$ cat config.mk
export PLATFORM = ihp-sg13g2
export DESIGN_NAME = mux_n_stream
export DESIGN_NICKNAME = d
export VERILOG_FILES = /design/src/rtl/mux_n_stream.sv
export SDC_FILE = /design/constraint.sdc
export NUM_CORES = 1
export LEC_CHECK = 0
export ABC_AREA = 1
export BUFFER_PORTS_ARGS = -buffer_cell sg13g2_buf_2
export CORE_MARGIN = 20
export CORE_UTILIZATION = 51
export DETAILED_ROUTE_END_ITERATION = 8
export PLACE_DENSITY_LB_ADDON = 0.1
export SYNTH_ARGS = -nofsm -noshare
export SYNTH_HDL_FRONTEND = slang
export SYNTH_SLANG_ARGS = --single-unit
$ cat constraint.sdc
create_clock -name clk -period 1.2 [get_ports clk]
set_input_delay 0.18 -clock clk [delete_from_list [all_inputs] [get_ports clk]]
set_output_delay 0.18 -clock clk [all_outputs]
set_load 0.1 [all_outputs]
$ cat src/rtl/mux_n_stream.sv
// N-channel valid/ready stream multiplexer with a single registered output beat.
// Channel selection is either an external index (manual) or a rotating round-robin scan.
module mux_n_stream #(
    parameter int WIDTH = 3,
    parameter int N     = 4,
    localparam int SEL_W = $clog2(N)
) (
    input  logic                 clk,
    input  logic                 rst_n,
    input  logic [N*WIDTH-1:0]   in_data,
    input  logic [N-1:0]         in_valid,
    output logic [N-1:0]         in_ready,
    input  logic                 mode,
    input  logic [SEL_W-1:0]     sel,
    output logic [WIDTH-1:0]     out_data,
    output logic [SEL_W-1:0]     out_ch,
    output logic                 out_valid,
    input  logic                 out_ready
);

    // Handshake: an input beat k moves when in_valid[k] & in_ready[k] at a rising
    // edge; the output beat is consumed when out_valid & out_ready at a rising edge.

    logic [WIDTH-1:0] out_data_q, out_data_d;
    logic [SEL_W-1:0] out_ch_q, out_ch_d;
    logic             out_valid_q, out_valid_d;
    logic [SEL_W-1:0] rr_ptr_q, rr_ptr_d;

    logic             load;
    logic             grant_vld;
    logic [SEL_W-1:0] grant_idx;
    logic [WIDTH-1:0] grant_data;
    logic             take;

    assign load = ~out_valid_q | out_ready;

    always_comb begin
        int idx;
        grant_vld  = 1'b0;
        grant_idx  = '0;
        grant_data = '0;
        idx        = 0;
        if (mode == 1'b0) begin
            // An out-of-range sel simply matches no channel.
            for (int k = 0; k < N; k++) begin
                if (sel == SEL_W'(k) && in_valid[k]) begin
                    grant_vld  = 1'b1;
                    grant_idx  = SEL_W'(k);
                    grant_data = in_data[k*WIDTH +: WIDTH];
                end
            end
        end else begin
            for (int i = 0; i < N; i++) begin
                idx = int'(rr_ptr_q) + i;
                if (idx >= N) idx = idx - N;
                if (!grant_vld && in_valid[idx]) begin
                    grant_vld  = 1'b1;
                    grant_idx  = SEL_W'(idx);
                    grant_data = in_data[idx*WIDTH +: WIDTH];
                end
            end
        end
    end

    assign take = grant_vld & load & rst_n;

    always_comb begin
        in_ready = '0;
        if (take) in_ready[grant_idx] = 1'b1;
    end

    always_comb begin
        out_data_d  = out_data_q;
        out_ch_d    = out_ch_q;
        out_valid_d = out_valid_q;
        rr_ptr_d    = rr_ptr_q;
        if (take) begin
            out_data_d  = grant_data;
            out_ch_d    = grant_idx;
            out_valid_d = 1'b1;
            if (mode) begin
                rr_ptr_d = (grant_idx == SEL_W'(N-1)) ? '0 : grant_idx + SEL_W'(1);
            end
        end else if (out_valid_q && out_ready) begin
            out_valid_d = 1'b0;
        end
    end

    always_ff @(posedge clk) begin
        if (!rst_n) begin
            out_data_q  <= '0;
            out_ch_q    <= '0;
            out_valid_q <= 1'b0;
            rr_ptr_q    <= '0;
        end else begin
            out_data_q  <= out_data_d;
            out_ch_q    <= out_ch_d;
            out_valid_q <= out_valid_d;
            rr_ptr_q    <= rr_ptr_d;
        end
    end

    assign out_data  = out_data_q;
    assign out_ch    = out_ch_q;
    assign out_valid = out_valid_q;

endmodule

-- Word-level counts from Yosys, hierarchy flattened
Cells that the tools add are included.
- flip-flop bits (word level): 8
- word-level logic and storage cells: 108
- input bits: 22
- output and inout bits: 10
- eq/ne operators: 4
- $lt $le $gt $ge: 10
- multiplexer cells: 55
- shift-type cells: 4
- bitwise logic cells: 4
- reduce and logical (&&, ||, !) cells: 15
- add/subtract/negate cells: 8
- multipliers: 4
- operators by type and width (operator ; count):
    32-bit two-way mux ; 8
    32-bit by 4-bit less-than comparator with 1-bit output (second input constant) ; 4
    32-bit by 3-bit multiplier with 32-bit output (second input constant) ; 4
    12-bit by 32-bit indexed part select with 3-bit output ; 4
    3-bit two-way mux ; 9
    1-bit two-way mux ; 24
    2-bit two-way mux ; 8
    3-bit by 3-bit subtractor with 4-bit output (second input constant) ; 3
    3-bit greater-or-equal comparator (second input constant) ; 3
    1-bit logical AND ; 9
    1-bit binary-select mux with 2-bit select ; 4
    2-bit by 2-bit adder with 3-bit output (second input constant) ; 2
    2-bit == test (second input constant) ; 3
    4-bit two-way mux ; 1
    2-bit by 3-bit subtractor with 4-bit output (second input constant) ; 1
    2-bit by 1-bit adder with 3-bit output (second input constant) ; 1
    2-bit by 3-bit greater-or-equal comparator with 1-bit output (second input constant) ; 1
    1-bit logical NOT ; 3
    2-bit by 3-bit less-than comparator with 1-bit output (second input constant) ; 1
    2-bit by 1-bit adder with 2-bit output (second input constant) ; 1
    1-bit AND ; 2
    1-bit demux with 2-bit select ; 1
    2-bit by 1-bit == test with 1-bit output (second input constant) ; 1
    2-bit by 1-bit greater-or-equal comparator with 1-bit output (second input constant) ; 1
    5 further kinds ; 5

-- Longest topological paths before layout
Gate-level depths: netlist (run 1).
- depth after elaboration: 25
- gate-level depth with buffers: 14
- gate-level depth less buffers: 13

-- Worst setup path after synthesis (run 1)
Ideal clock, no wire load.
- path kind: flip-flop to output port
- from: register rr_ptr_q[0]
- to: output port in_ready[1]
- buffers on the path: 1
- cell stages (with the launch flop): 14
- required time: 1020 ps
- path slack: -525 ps
- arrival: 1545 ps
- cell sequence: dfrbpq_1 > buf_16 > nand2_2 > inv_4 > nor2_2 > nand2_2 > nand2_2 > inv_2 > nand2_2 > nand2_1 > nand3_1 > nand2_2 > inv_2 > nor2_1
- cells in the longest elaborated chain, start to end: 25
- elaborated cells between the ends (all ways): 58
- those cells by class: 7 x add/sub; 6 x order compare; 36 x mux; 2 x bitwise; 7 x reduce/logical
- RTL lines (what ; RTL line ; text):
    from (decl) ; 27 ; logic [SEL_W-1:0] rr_ptr_q, rr_ptr_d;
    from (signal assigned) ; 99 ; rr_ptr_q <= rr_ptr_d;
    2-bit by 3-bit subtractor with 4-bit output / 2-bit by 3-bit greater-or-equal comparator with 1-bit output (equally long branches) ; 55 ; if (idx >= N) idx = idx - N;
    32-bit two-way mux ; 55 ;
    32-bit two-way mux ; 43 ; if (mode == 1'b0) begin
    1-bit binary-select mux with 2-bit select ; 56 ; if (!grant_vld && in_valid[idx]) begin
    1-bit two-way mux (not written as such) (2 in series) ; 56 ;
    1-bit two-way mux ; 56 ;
    1-bit two-way mux ; 43 ;
    1-bit logical NOT ; 56 ;
    [... 8 more ...] ; n/a ;
    1-bit logical AND ; 56 ;
    2-bit two-way mux ; 56 ;
    2-bit two-way mux ; 43 ;
    2-bit by 3-bit less-than comparator with 1-bit output (not written as such) / 2-bit by 1-bit greater-or-equal comparator with 1-bit output (equally long branches) ; 69 ; if (take) in_ready[grant_idx] = 1'b1;
    1-bit logical AND (not written as such) ; 69 ;
    1-bit two-way mux (not written as such) ; 69 ;
    1-bit demux with 2-bit select ; 69 ;
    4-bit two-way mux (*) ; 69 ;
    to (decl) ; 12 ; output logic [N-1:0] in_ready,
Every way passes the cells marked *; elsewhere a longest branch is shown, timed or not. The select of a mux whose other input is x is not followed.

-- Final worst setup path (run 1)
- from: register rr_ptr_q[0]
- to: output port in_ready[2]
Same word-level chain as after synthesis.

==> metrics.txt, run 1 <==
# TYPE chip_impl_metric gauge
chip_impl_metric{name="totalPowerFinal",unit="mW"} 1.25
chip_impl_metric{name="finalWirelength",unit="um"} 8740
chip_impl_metric{name="ioPinCount",unit=""} 32
chip_impl_metric{name="first_pass_grt_wire_length",unit="um"} 12000
chip_impl_metric{name="critPathRequiredTime",unit="ns"} 1.02
chip_impl_metric{name="critPathBufInv",unit=""} 4
chip_impl_info{name="critical-path-slowest-cell",value="dfrbpq_2"} 1
chip_impl_metric{name="start_util",unit="%"} 56.5
chip_impl_metric{name="fin_ws",unit="ns"} -0.465
chip_impl_metric{name="final_design_area_no_fill",unit="sq um"} 3590
chip_impl_metric{name="track_usage",unit="%"} 9.68
chip_impl_metric{name="cpPeakStageDelay",unit="ns"} 0.22
chip_impl_info{name="crit_family",value="simple AND/OR/NAND/NOR gates"} 1
chip_impl_info{name="synth_top_flop_cell",value="dfrbpq_1"} 1
chip_impl_metric{name="fillers",unit=""} 130
chip_impl_metric{name="power.ir.vdd_worst",unit="mV"} 9.74
chip_impl_metric{name="path_max_fanout",unit=""} 6
chip_impl_info{name="failed_checks",value="negative setup slack"} 1
chip_impl_metric{name="antenna_found_initial",unit=""} 0
chip_impl_metric{name="maximum_number_of_pins_on_one_net_before_global_route_repair",unit=""} 9
chip_impl_metric{name="crit_arrival",unit="ns"} 1.48
chip_impl_metric{name="yosys_register_bits",unit=""} 8
chip_impl_metric{name="first_iter_violations",unit=""} 304
chip_impl_info{name="setup.worst_path.end_class",value="output pin"} 1
chip_impl_metric{name="gr-usage-metal4",unit="%"} 0.657
chip_impl_info{name="setup_repair_after_global_routing_missed_its_margin",value="true"} 1
chip_impl_metric{name="routabilityCongestion",unit=""} 0.547
chip_impl_metric{name="total_leakage_power",unit="nW"} 63.5
chip_impl_metric{name="placement.io_buffers",unit=""} 31
chip_impl_info{name="hp-class",value="in -> reg"} 1
chip_impl_metric{name="fin_setup_tns",unit="ns"} -3.33
chip_impl_metric{name="finalSetupViolCount",unit=""} 12
chip_impl_info{name="global_route.peak_usage_layer",value="Metal2"} 1
chip_impl_info{name="clk_root_buf",value="buf_2"} 1
chip_impl_info{name="synthMostInstantiatedCell",value="nand2_1"} 1
chip_impl_metric{name="area_growth",unit="%"} 58.5
chip_impl_metric{name="clk_pin_slew_worst_paths",unit="ns"} 0.05
chip_impl_metric{name="maxCapViolCount",unit=""} 0
chip_impl_metric{name="grt_use_metal3",unit="%"} 13.3
chip_impl_info{name="timing.critical_path.from_type",value="flop"} 1
chip_impl_info{name="synth_area_leader_cell",value="dfrbpq_1"} 1
chip_impl_info{name="crit_path_cell_trace",value="buf_8 -> inv_8 -> nand2_2 -> nand2_2 -> buf_2 -> nor2_2 -> nand4_1 -> nand2_1 -> nor2_2 -> nor2b_2 -> nand2_2 -> nor2_2 -> buf_16"} 1
chip_impl_metric{name="post_synth_instance_area",unit="sq um"} 2260
chip_impl_metric{name="placeableCoreArea",unit="sq um"} 4010
chip_impl_metric{name="drt_drc_violations_left",unit=""} 0
chip_impl_metric{name="worstSkewPairLatency",unit="ns"} 0.16
chip_impl_metric{name="tap-cell-count",unit=""} 0
chip_impl_metric{name="clock_tree.buffer_depth",unit=""} 2
chip_impl_metric{name="placed_cells_incl_taps",unit=""} 322
chip_impl_metric{name="synth_warnings",unit=""} 1
chip_impl_metric{name="post_drt_via_cell_ratio",unit=""} 6.40
chip_impl_metric{name="first_global_vias",unit=""} 1949
chip_impl_metric{name="dp_slack",unit="ns"} -0.195
chip_impl_metric{name="clock_skew",unit="ns"} 0.00481
chip_impl_metric{name="antenna-diode-count",unit=""} 0
chip_impl_metric{name="finalNetCount",unit=""} 373
chip_impl_metric{name="fmax",unit="MHz"} 601
chip_impl_info{name="type_of_the_worst_setup_path",value="reg -> out"} 1
chip_impl_metric{name="drive_gt1_share",unit="%"} 34.3
chip_impl_info{name="outcome",value="complete, but fails checks"} 1
chip_impl_metric{name="drt-pass1-iter-count",unit=""} 4
chip_impl_info{name="synth_commonest_cells",value="nand2_1 (53), nor2_1 (31), inv_1 (27)"} 1
chip_impl_metric{name="die_area",unit="sq um"} 11400
chip_impl_metric{name="antenna_violating_nets_post_route",unit=""} 0
chip_impl_metric{name="drv_slew",unit=""} 0
chip_impl_metric{name="sequential_cell_area_fraction_in_the_yosys_report",unit="%"} 17.3
chip_impl_metric{name="max_fanout_violation_count",unit=""} 0
chip_impl_info{name="ys_top_cells_by_area",value="dfrbpq_1 (17%), nand2_1 (17%), nor2_1 (9.9%)"} 1
chip_impl_metric{name="tritoncts.num_buffers",unit=""} 3
chip_impl_metric{name="power.density_cell_area",unit="nW/um^2"} 348
chip_impl_metric{name="worst_slew_slack_as_a_fraction_of_its_limit",unit="%"} 91.2
chip_impl_metric{name="wl_per_cell",unit="um"} 25.0
chip_impl_metric{name="synth_cells",unit=""} 228
chip_impl_metric{name="dp.final_hpwl",unit="um"} 5070
chip_impl_metric{name="die_h",unit="um"} 107
chip_impl_metric{name="cts_max_level",unit=""} 1
chip_impl_metric{name="rows",unit=""} 16
chip_impl_metric{name="die_width",unit="um"} 107
chip_impl_metric{name="final.min_clock_period",unit="ns"} 1.66
chip_impl_metric{name="synth.lib_cells_used.distinct",unit=""} 27
chip_impl_metric{name="cts.sink_count",unit=""} 8
chip_impl_metric{name="globalRoutemetal2Util",unit="%"} 26.6
chip_impl_metric{name="detailroute.via_count",unit=""} 2239
chip_impl_metric{name="synth.top_cell.area_share",unit="%"} 17.3
chip_impl_metric{name="final_cells",unit=""} 350
chip_impl_info{name="cts_tree",value="built"} 1
chip_impl_metric{name="gr-total-overflow",unit=""} 0
chip_impl_metric{name="final_min_period_over_clock_period",unit="%"} 139
chip_impl_metric{name="post_detailed_placement_cell_area",unit="sq um"} 3130
chip_impl_metric{name="worst-slew-pin-transition",unit="ns"} 0.221
chip_impl_metric{name="syn_avg_cell_area",unit="sq um"} 9.93
chip_impl_metric{name="timing_hold_violations_final",unit=""} 0
[sequential cells by signal, indices dropped and copies added (netlist names)]
signal,cells
rr_ptr_q,2
out_data,3
out_valid,1
out_ch,2
[cell type report]
type / instances / area (sq um) / share of cell area, %
tie cells: 8 / 58.1 / 1.62
repair buffers: 116 / 1160 / 32.5
inverters: 34 / 221 / 6.17
clock buffers: 4 / 34.5 / 0.961
multi-input cells: 180 / 1710 / 47.8
flip-flops and latches: 8 / 396 / 11.0
[final timing paths]
check	start	to	slack, ns	cells past startpoint
worst min-delay path	rst_n	out_ch[0]$_SDFFE_PN0P_	0.20	3
worst max register to register	rr_ptr_q[0]$_SDFFE_PN0P_	rr_ptr_q[1]$_SDFFE_PN0P_	-0.27	15
worst min register to register	out_data[0]$_SDFFE_PN0P_	out_data[0]$_SDFFE_PN0P_	0.31	2
worst max-delay path	rr_ptr_q[0]$_SDFFE_PN0P_	in_ready[2]	-0.46	13
[report_power, final]
| group | switching (mW) | internal, mW |
|---|---|---|
| clock network | 0.0653 | 0.0589 |
| registers | 0.0107 | 0.387 |
| logic | 0.442 | 0.286 |
| total | 0.518 | 0.732 |
[layer usage]
metal   routed length (um)  part of all wire (%)
Metal3                3410                    39
Metal2                3630                    42
Metal5                  19                  0.22
Metal4                1680                    19
[worst min-delay path, cell delays in order]
cell	delay (ns)
buf_2	0.07
o21ai_1	0.05
a21oi_2	0.03
[what timing repair did]
item | CTS | global route
pin swaps | 12 | 22
hold buffers | 0 | 0
resized for setup | 27 | 32
setup buffers | 28 | 16
setup endpoints to repair | 11 | 12
[logic make-up after synthesis]
kind of cell / share of synthesized area (%)
compound gates: 19.4
buf+inv: 13.9
flops: 17.3
other cells: 0.321
simple gates: 49.1
[metrics by stage]
stage,util [%],hold WS (ns)
after global placement,78.2,0.297
after global routing,89.6,0.177
after detailed placement,78.2,0.298
final,89.6,0.197
after floorplan,-,0.267
after CTS,85.4,0.197
[placed cells by master, fill, tap and decap left out]
master / synthesis / routed
buf_1: 0 / 70
buf_2: 2 / 39
nand2_1: 53 / 35
nand2_2: 12 / 30
inv_1: 27 / 24
nor2_1: 31 / 18
nor2_2: 3 / 16
a21oi_1: 21 / 15
o21ai_1: 15 / 15
nand3_1: 13 / 13
a22oi_1: 9 / 9
tiehi: 1 / 8
inv_2: 5 / 7
a21oi_2: 0 / 6
dfrbpq_1: 8 / 6
buf_8: 1 / 6
nor3_1: 7 / 5
and2_1: 4 / 4
buf_16: 1 / 4
nor3_2: 1 / 3
nor2b_2: 2 / 3
nand2b_1: 3 / 3
nand4_1: 2 / 2
inv_4: 1 / 2
dfrbpq_2: 0 / 2
inv_8: 1 / 1
nand3b_1: 1 / 1
a221oi_1: 1 / 1
nor2b_1: 2 / 1
buf_4: 1 / 1
Note: power is estimated with default switching activity, not from simulation.
==> run 2, diff against run 1 <==
==> constraint.sdc (replaced) <==
create_clock -name clk -period 1.65 [get_ports clk]
set_input_delay 0.2475 -clock clk [delete_from_list [all_inputs] [get_ports clk]]
set_output_delay 0.2475 -clock clk [all_outputs]
set_load 0.1 [all_outputs]
==> run 2 against run 1 <==
Compared with the run above:
- the run now ends clean
- die area unchanged
- combinational power decreased by 45%
- hold slack improved by 0.053 ns
- global-route usage down 2.2 points
- critical path depth is 1 higher
- utilization shrank 15 points
- total power is 38% lower
- critical endpoint is now in_ready[0]
- highest routed layer is now Metal4
==> metrics.txt, run 2 (synthesis gave the netlist of run 1 again) <==
# TYPE chip_impl_metric gauge
chip_impl_metric{name="multi_input_area",unit="sq um"} 1610
chip_impl_metric{name="final_min_period_over_clock_period",unit="%"} 99.5
chip_impl_metric{name="crit_arrival",unit="ns"} 1.39
chip_impl_metric{name="antenna_violating_nets_post_route",unit=""} 0
chip_impl_metric{name="totalPowerFinal",unit="uW"} 772
chip_impl_metric{name="rows",unit=""} 16
chip_impl_metric{name="placement.io_buffers",unit=""} 31
chip_impl_info{name="layout_commonest_cell",value="nand2_1"} 1
chip_impl_metric{name="finalWirelength",unit="um"} 5840
chip_impl_metric{name="cts_max_level",unit=""} 1
chip_impl_metric{name="finalNetCount",unit=""} 317
chip_impl_metric{name="placeableCoreArea",unit="sq um"} 4010
chip_impl_metric{name="post_drt_via_cell_ratio",unit=""} 5.61
chip_impl_metric{name="drt_drc_violations_left",unit=""} 0
chip_impl_metric{name="die_width",unit="um"} 107
chip_impl_metric{name="dp.final_hpwl",unit="um"} 4690
chip_impl_metric{name="fillers",unit=""} 225
chip_impl_metric{name="power.density_cell_area",unit="nW/um^2"} 260
chip_impl_metric{name="worst-slew-pin-transition",unit="ns"} 0.224
chip_impl_info{name="final_cell_mix",value="nand2_1 (45), buf_2 (31), inv_1 (26), buf_1 (26), nor2_1 (24)"} 1
chip_impl_metric{name="tap-cell-count",unit=""} 0
chip_impl_metric{name="clk_pin_slew_worst_paths",unit="ns"} 0.05
chip_impl_metric{name="drt-pass1-iter-count",unit=""} 4
chip_impl_metric{name="metal4RoutedLength",unit="um"} 419
chip_impl_metric{name="fmax",unit="MHz"} 609
chip_impl_metric{name="die_area",unit="sq um"} 11400
chip_impl_info{name="type_of_the_worst_setup_path",value="reg -> out"} 1
chip_impl_info{name="setup.worst_path.end_class",value="output pin"} 1
chip_impl_metric{name="track_usage",unit="%"} 7.44
chip_impl_metric{name="die_h",unit="um"} 107
chip_impl_info{name="uppermost_signal_routing_layer_after_detailed_routing",value="Metal4"} 1
chip_impl_metric{name="drive_gt1_share",unit="%"} 27.6
chip_impl_metric{name="final.min_clock_period",unit="ns"} 1.64
chip_impl_metric{name="detailroute.via_count",unit=""} 1645
chip_impl_metric{name="max_fanout_violation_count",unit=""} 0
chip_impl_metric{name="fin_setup_tns",unit="ns"} 0
chip_impl_metric{name="route.layer.metal2.wl",unit="um"} 3010
chip_impl_metric{name="clock_tree.buffer_depth",unit=""} 2
chip_impl_metric{name="power.ir.vdd_worst",unit="mV"} 3.05
chip_impl_metric{name="total_leakage_power",unit="nW"} 80.3
chip_impl_metric{name="worst_slew_slack_as_a_fraction_of_its_limit",unit="%"} 91.1
chip_impl_metric{name="worstSkewPairLatency",unit="ns"} 0.15
chip_impl_metric{name="metal3_length",unit="um"} 2410
chip_impl_metric{name="maxCapViolCount",unit=""} 0
chip_impl_metric{name="cts.sink_count",unit=""} 8
chip_impl_metric{name="worstRegToRegCells",unit=""} 13
chip_impl_info{name="hp-class",value="in -> reg"} 1
chip_impl_metric{name="start_util",unit="%"} 56.5
chip_impl_info{name="clk_root_buf",value="buf_2"} 1
chip_impl_info{name="timing.critical_path.from_type",value="flop"} 1
chip_impl_metric{name="first_global_vias",unit=""} 1653
chip_impl_metric{name="path_max_fanout",unit=""} 8
chip_impl_metric{name="maximum_number_of_pins_on_one_net_before_global_route_repair",unit=""} 9
chip_impl_metric{name="clock_skew",unit="ns"} 0.00499
chip_impl_info{name="setup_repair_after_global_routing_missed_its_margin",value="true"} 1
chip_impl_metric{name="dp_slack",unit="ns"} 0.0439
chip_impl_info{name="outcome",value="finished clean"} 1
chip_impl_metric{name="ioPinCount",unit=""} 32
chip_impl_metric{name="first_iter_violations",unit=""} 105
chip_impl_metric{name="tritoncts.num_buffers",unit=""} 3
chip_impl_metric{name="first_pass_grt_wire_length",unit="um"} 9510
chip_impl_metric{name="fin_util",unit="%"} 74.1
chip_impl_metric{name="seqCellArea",unit="sq um"} 396
chip_impl_metric{name="wl_per_cell",unit="um"} 19.9
chip_impl_metric{name="critPathRequiredTime",unit="ns"} 1.40
chip_impl_metric{name="antenna_found_initial",unit=""} 0
chip_impl_metric{name="largest_register_ff_count",unit=""} 3
chip_impl_metric{name="fin_ws",unit="ns"} 0.00781
chip_impl_metric{name="routabilityCongestion",unit=""} 0.519
chip_impl_metric{name="area_growth",unit="%"} 31.2
chip_impl_metric{name="antenna-diode-count",unit=""} 0
chip_impl_metric{name="timing_hold_violations_final",unit=""} 0
chip_impl_metric{name="cts_hold_buf",unit=""} 0
chip_impl_metric{name="finalSetupViolCount",unit=""} 0
chip_impl_metric{name="gr-total-overflow",unit=""} 0
chip_impl_metric{name="holdPathStages",unit=""} 3
chip_impl_info{name="cts_tree",value="built"} 1
chip_impl_metric{name="drv_slew",unit=""} 0
[run 2: cell count changes in the layout (fill, tap and decap cells not counted), sizes merged]
cell	previous run	this run
buf	120	63
[run 2: per-layer routing]
layer   vias up  GRT usage (%)
Metal5        -              0
Metal4        0          0.701
Metal3       80           11.0
Metal2      705           19.2
Metal1      860              -
[run 2: cell type report]
class	instances	area share, %
Clock buffer	3	0.916
Timing Repair Buffer	60	22.3
Inverter	34	7.21
Tie cell	8	1.95
Sequential cell	8	13.3
Multi-Input combinational cell	180	54.3
[run 2: stage by stage]
stage          instance area, sq um  std cells  hold WS (ns)
2_1_floorplan                  2320        235         0.335
4_1_cts                        2890        287         0.247
6_report                       2970        293         0.250
5_1_grt                        2970        293         0.243
3_3_place_gp                   2790        279         0.297
3_5_place_dp                   2790        279         0.299
[run 2: path summary, 6_finish.rpt]
kind                             from                        to  slack (ns)
max          rr_ptr_q[0]$_SDFFE_PN0P_               in_ready[0]       0.008
min                             rst_n    out_ch[0]$_SDFFE_PN0P_        0.25
min reg2reg  out_data[0]$_SDFFE_PN0P_  out_data[0]$_SDFFE_PN0P_        0.31
max reg2reg  rr_ptr_q[0]$_SDFFE_PN0P_  out_data[2]$_SDFFE_PN0P_        0.21
[run 2: worst max-delay path, stage by stage, from the launching register on]
cell,delay [ns]
dfrbpq_2,0.22
buf_8,0.10
inv_8,0.03
nand2_1,0.04
nand2_2,0.07
nand2_2,0.06
nand2_2,0.09
buf_1,0.09
nor2_1,0.05
nand2_1,0.06
nand3_1,0.06
nand2_2,0.07
buf_4,0.10
nor2_2,0.09
buf_16,0.11
[run 2: repair_timing]
| action | 4_1_cts | 5_1_grt |
|---|---|---|
| endpoints found under the setup margin | 4 | 4 |
| setup buffers | 5 | 6 |
| pin swaps | 3 | 5 |
| resized for setup | 10 | 10 |
[run 2: power breakdown]
part / internal (mW) / switching [mW]
Combinational: 0.148 / 0.256
Sequential: 0.282 / 0.00728
Clock: 0.0360 / 0.0434
==> run 3, diff against run 2 <==
==> constraint.sdc (replaced) <==
create_clock -name clk -period 1.68 [get_ports clk]
set_input_delay 0.252 -clock clk [delete_from_list [all_inputs] [get_ports clk]]
set_output_delay 0.252 -clock clk [all_outputs]
set_load 0.1 [all_outputs]
==> run 3 against run 2 <==
Compared with the run above:
- the run now ends with negative setup slack unresolved
- via count is 7.1% higher
- clock power hardly changed
- global-route usage is 0.085 points lower
- combinational power is 4% higher
- first-iteration DRC count is 54% higher
- hold slack worse by 0.0056 ns
- non-clock buffer count is 12 higher
- routed wire length is 6.6% higher
- sequential power is 1% lower
- design area is 4.1% higher
- clock skew is 0.0048 ns higher
- worst setup slack worse by 0.077 ns
- largest cell class unchanged
- largest power group unchanged
- highest routed layer is now Metal5
==> metrics.txt, run 3 (synthesis gave the netlist of run 1 again) <==
# TYPE chip_impl_metric gauge
chip_impl_info{name="outcome",value="complete, but fails checks"} 1
chip_impl_info{name="failed_checks",value="negative setup slack"} 1
chip_impl_metric{name="track_usage",unit="%"} 7.36
chip_impl_metric{name="cts_max_level",unit=""} 1
chip_impl_metric{name="crit_arrival",unit="ns"} 1.50
chip_impl_metric{name="worst-slew-pin-transition",unit="ns"} 0.219
chip_impl_metric{name="power_switching_share",unit="%"} 40.1
chip_impl_metric{name="maxCapViolCount",unit=""} 0
chip_impl_metric{name="routabilityCongestion",unit=""} 0.547
chip_impl_info{name="final_cell_mix",value="nand2_1 (41), buf_1 (38), buf_2 (31)"} 1
chip_impl_metric{name="antenna_found_initial",unit=""} 0
chip_impl_info{name="cts_tree",value="built"} 1
chip_impl_metric{name="largest_register_ff_count",unit=""} 3
chip_impl_metric{name="critPathRequiredTime",unit="ns"} 1.43
chip_impl_info{name="timing.critical_path.from_type",value="flop"} 1
chip_impl_metric{name="power_switching",unit="uW"} 315
chip_impl_metric{name="dp.final_hpwl",unit="um"} 4550
chip_impl_metric{name="antenna_violating_nets_post_route",unit=""} 0
chip_impl_metric{name="fmax",unit="MHz"} 572
chip_impl_metric{name="placed_cells_incl_taps",unit=""} 276
chip_impl_metric{name="area_growth",unit="%"} 36.5
chip_impl_metric{name="first_global_vias",unit=""} 1632
chip_impl_metric{name="max_fanout_violation_count",unit=""} 0
chip_impl_metric{name="placeableCoreArea",unit="sq um"} 4010
chip_impl_metric{name="tap-cell-count",unit=""} 0
chip_impl_metric{name="die_area",unit="sq um"} 11400
chip_impl_metric{name="first_pass_grt_wire_length",unit="um"} 9340
chip_impl_metric{name="critPathBufInv",unit=""} 5
chip_impl_metric{name="antenna-diode-count",unit=""} 0
chip_impl_metric{name="drive_gt1_share",unit="%"} 28.9
chip_impl_metric{name="finalWirelength",unit="um"} 6220
chip_impl_metric{name="post_drt_via_cell_ratio",unit=""} 5.78
chip_impl_metric{name="path_max_fanout",unit=""} 4
chip_impl_metric{name="die_h",unit="um"} 107
chip_impl_metric{name="power.share.sequential",unit="%"} 36.2
chip_impl_metric{name="maximum_number_of_pins_on_one_net_before_global_route_repair",unit=""} 9
chip_impl_metric{name="clk_pin_slew_worst_paths",unit="ns"} 0.06
chip_impl_info{name="setup.worst_path.end_class",value="output pin"} 1
chip_impl_metric{name="drv_slew",unit=""} 0
chip_impl_metric{name="power.density_cell_area",unit="nW/um^2"} 254
chip_impl_metric{name="final_cells",unit=""} 305
chip_impl_metric{name="cellInternalPower",unit="uW"} 471
chip_impl_metric{name="cts.sink_count",unit=""} 8
chip_impl_metric{name="tritoncts.num_buffers",unit=""} 3
chip_impl_metric{name="die_width",unit="um"} 107
chip_impl_metric{name="detailroute.via_count",unit=""} 1762
chip_impl_metric{name="final.min_clock_period",unit="ns"} 1.75
chip_impl_metric{name="pwr-share-clk",unit="%"} 10.1
chip_impl_info{name="layout_commonest_cell",value="nand2_1"} 1
chip_impl_info{name="setup_repair_after_global_routing_missed_its_margin",value="true"} 1
chip_impl_metric{name="ioPinCount",unit=""} 32
chip_impl_metric{name="start_util",unit="%"} 56.5
chip_impl_metric{name="total_leakage_power",unit="nW"} 78.4
chip_impl_metric{name="worstSkewPairLatency",unit="ns"} 0.16
chip_impl_info{name="clk_root_buf",value="buf_2"} 1
chip_impl_metric{name="finalNetCount",unit=""} 329
chip_impl_metric{name="drt-pass1-iter-count",unit=""} 4
chip_impl_info{name="hp-class",value="in -> reg"} 1
chip_impl_info{name="critical-path-slowest-cell",value="dfrbpq_2"} 1
chip_impl_metric{name="first_iter_violations",unit=""} 162
chip_impl_metric{name="finalSetupViolCount",unit=""} 3
chip_impl_metric{name="gr-total-overflow",unit=""} 0
chip_impl_metric{name="post_detailed_placement_cell_area",unit="sq um"} 2770
chip_impl_info{name="most_frequent_cp_cell",value="nand2_2"} 1
chip_impl_info{name="type_of_the_worst_setup_path",value="reg -> out"} 1
chip_impl_metric{name="cpPeakStageDelay",unit="ns"} 0.21
chip_impl_metric{name="placement.io_buffers",unit=""} 31
chip_impl_metric{name="worst_slew_slack_as_a_fraction_of_its_limit",unit="%"} 91.3
chip_impl_metric{name="drt_drc_violations_left",unit=""} 0
chip_impl_metric{name="dp_slack",unit="ns"} 0.0631
chip_impl_metric{name="power.ir.vdd_worst",unit="mV"} 3.80
chip_impl_metric{name="rows",unit=""} 16
chip_impl_metric{name="power.combinational.fraction",unit="%"} 53.6
chip_impl_metric{name="cts_hold_buf",unit=""} 0
chip_impl_metric{name="final_design_area_no_fill",unit="sq um"} 3090
chip_impl_info{name="crit_family",value="simple AND/OR/NAND/NOR gates"} 1
chip_impl_metric{name="timing_hold_violations_final",unit=""} 0
chip_impl_metric{name="clock_tree.buffer_depth",unit=""} 2
chip_impl_metric{name="fin_ws",unit="ns"} -0.0694
chip_impl_info{name="crit_path_cell_trace",value="buf_8 -> nor2_2 -> inv_2 -> nand2_2 -> nand2_2 -> nand2_2 -> inv_2 -> nand2_2 -> nand3_1 -> nand3_1 -> nand2_2 -> buf_2 -> nor2_2 -> buf_16"} 1
chip_impl_metric{name="clock_skew",unit="ns"} 0.00978
chip_impl_metric{name="wl_per_cell",unit="um"} 20.4
chip_impl_metric{name="final_min_period_over_clock_period",unit="%"} 104
run 3: worst reg2reg max path, stage delays in order, from the launching register on:
cell and delay, ns:
dfrbpq_2 0.22, buf_1 0.09, nand2_2 0.10, inv_4 0.04, nor2_2 0.05, nand2_2 0.05, nand2_2 0.08, inv_2 0.06
nand2_2 0.06, nand3_1 0.06, nand3_1 0.12, buf_1 0.10, buf_1 0.07, buf_1 0.06, buf_1 0.06, buf_1 0.06
nand3_1 0.04, nand2_1 0.07, nor2b_2 0.07, nor2b_2 0.03
run 3: path summary, 6_finish.rpt:
kind,startpoint,end,slack (ns),cells after the start
max reg2reg,rr_ptr_q[0]$_SDFFE_PN0P_,rr_ptr_q[1]$_SDFFE_PN0P_,0.07,19
min reg2reg,out_data[1]$_SDFFE_PN0P_,out_data[1]$_SDFFE_PN0P_,0.31,2
max,rr_ptr_q[0]$_SDFFE_PN0P_,in_ready[2],-0.07,14
min,rst_n,out_ch[0]$_SDFFE_PN0P_,0.24,3
run 3: per-layer routing:
layer	wire, um	GRT usage, %	vias to the layer above	share of wire [%]
Metal5	27	0	-	0.43
Metal4	481	0	4	7.7
Metal3	2460	11.3	97	40
Metal2	3250	19.2	778	52
Metal1	-	-	883	-
run 3: repair_timing:
| item | in CTS | in global routing |
|---|---|---|
| endpoints found under the setup margin | 4 | 5 |
| resized for setup | 8 | 22 |
| pin swaps | 1 | 10 |
| setup buffers | 9 | 18 |
run 3: per-stage QoR:
| stage | hold WS [ns] | setup TNS (ns) | util [%] | power, mW |
|---|---|---|---|---|
| after floorplan | 0.339 | -0.391 | - | 0.536 |
| after global placement | 0.297 | 0 | 69.0 | 0.639 |
| after detailed placement | 0.301 | 0 | 69.0 | 0.640 |
| after CTS | 0.243 | 0 | 71.9 | 0.735 |
| after global routing | 0.249 | -0.551 | 77.2 | 0.836 |
| final | 0.245 | -0.101 | 77.2 | 0.786 |
run 3: final cells by class:
type                            instances  area [sq um]
Sequential cell                         8           396
Timing Repair Buffer                   72           758
Tie cell                                8          58.1
Inverter                               34           218
Fill cell                             195           914
Multi-Input combinational cell        180          1630
Clock buffer                            3          27.2
run 3: power groups by stage:
| stage | sequential, mW | combinational [mW] | clock [mW] |
|---|---|---|---|
| 2_1_floorplan | 0.324 | 0.212 | 0 |
| 3_3_place_gp | 0.287 | 0.352 | 0 |
| 3_5_place_dp | 0.288 | 0.352 | 0 |
| 4_1_cts | 0.285 | 0.369 | 0.0809 |
| 5_1_grt | 0.285 | 0.460 | 0.0902 |
| 6_report | 0.285 | 0.422 | 0.0795 |
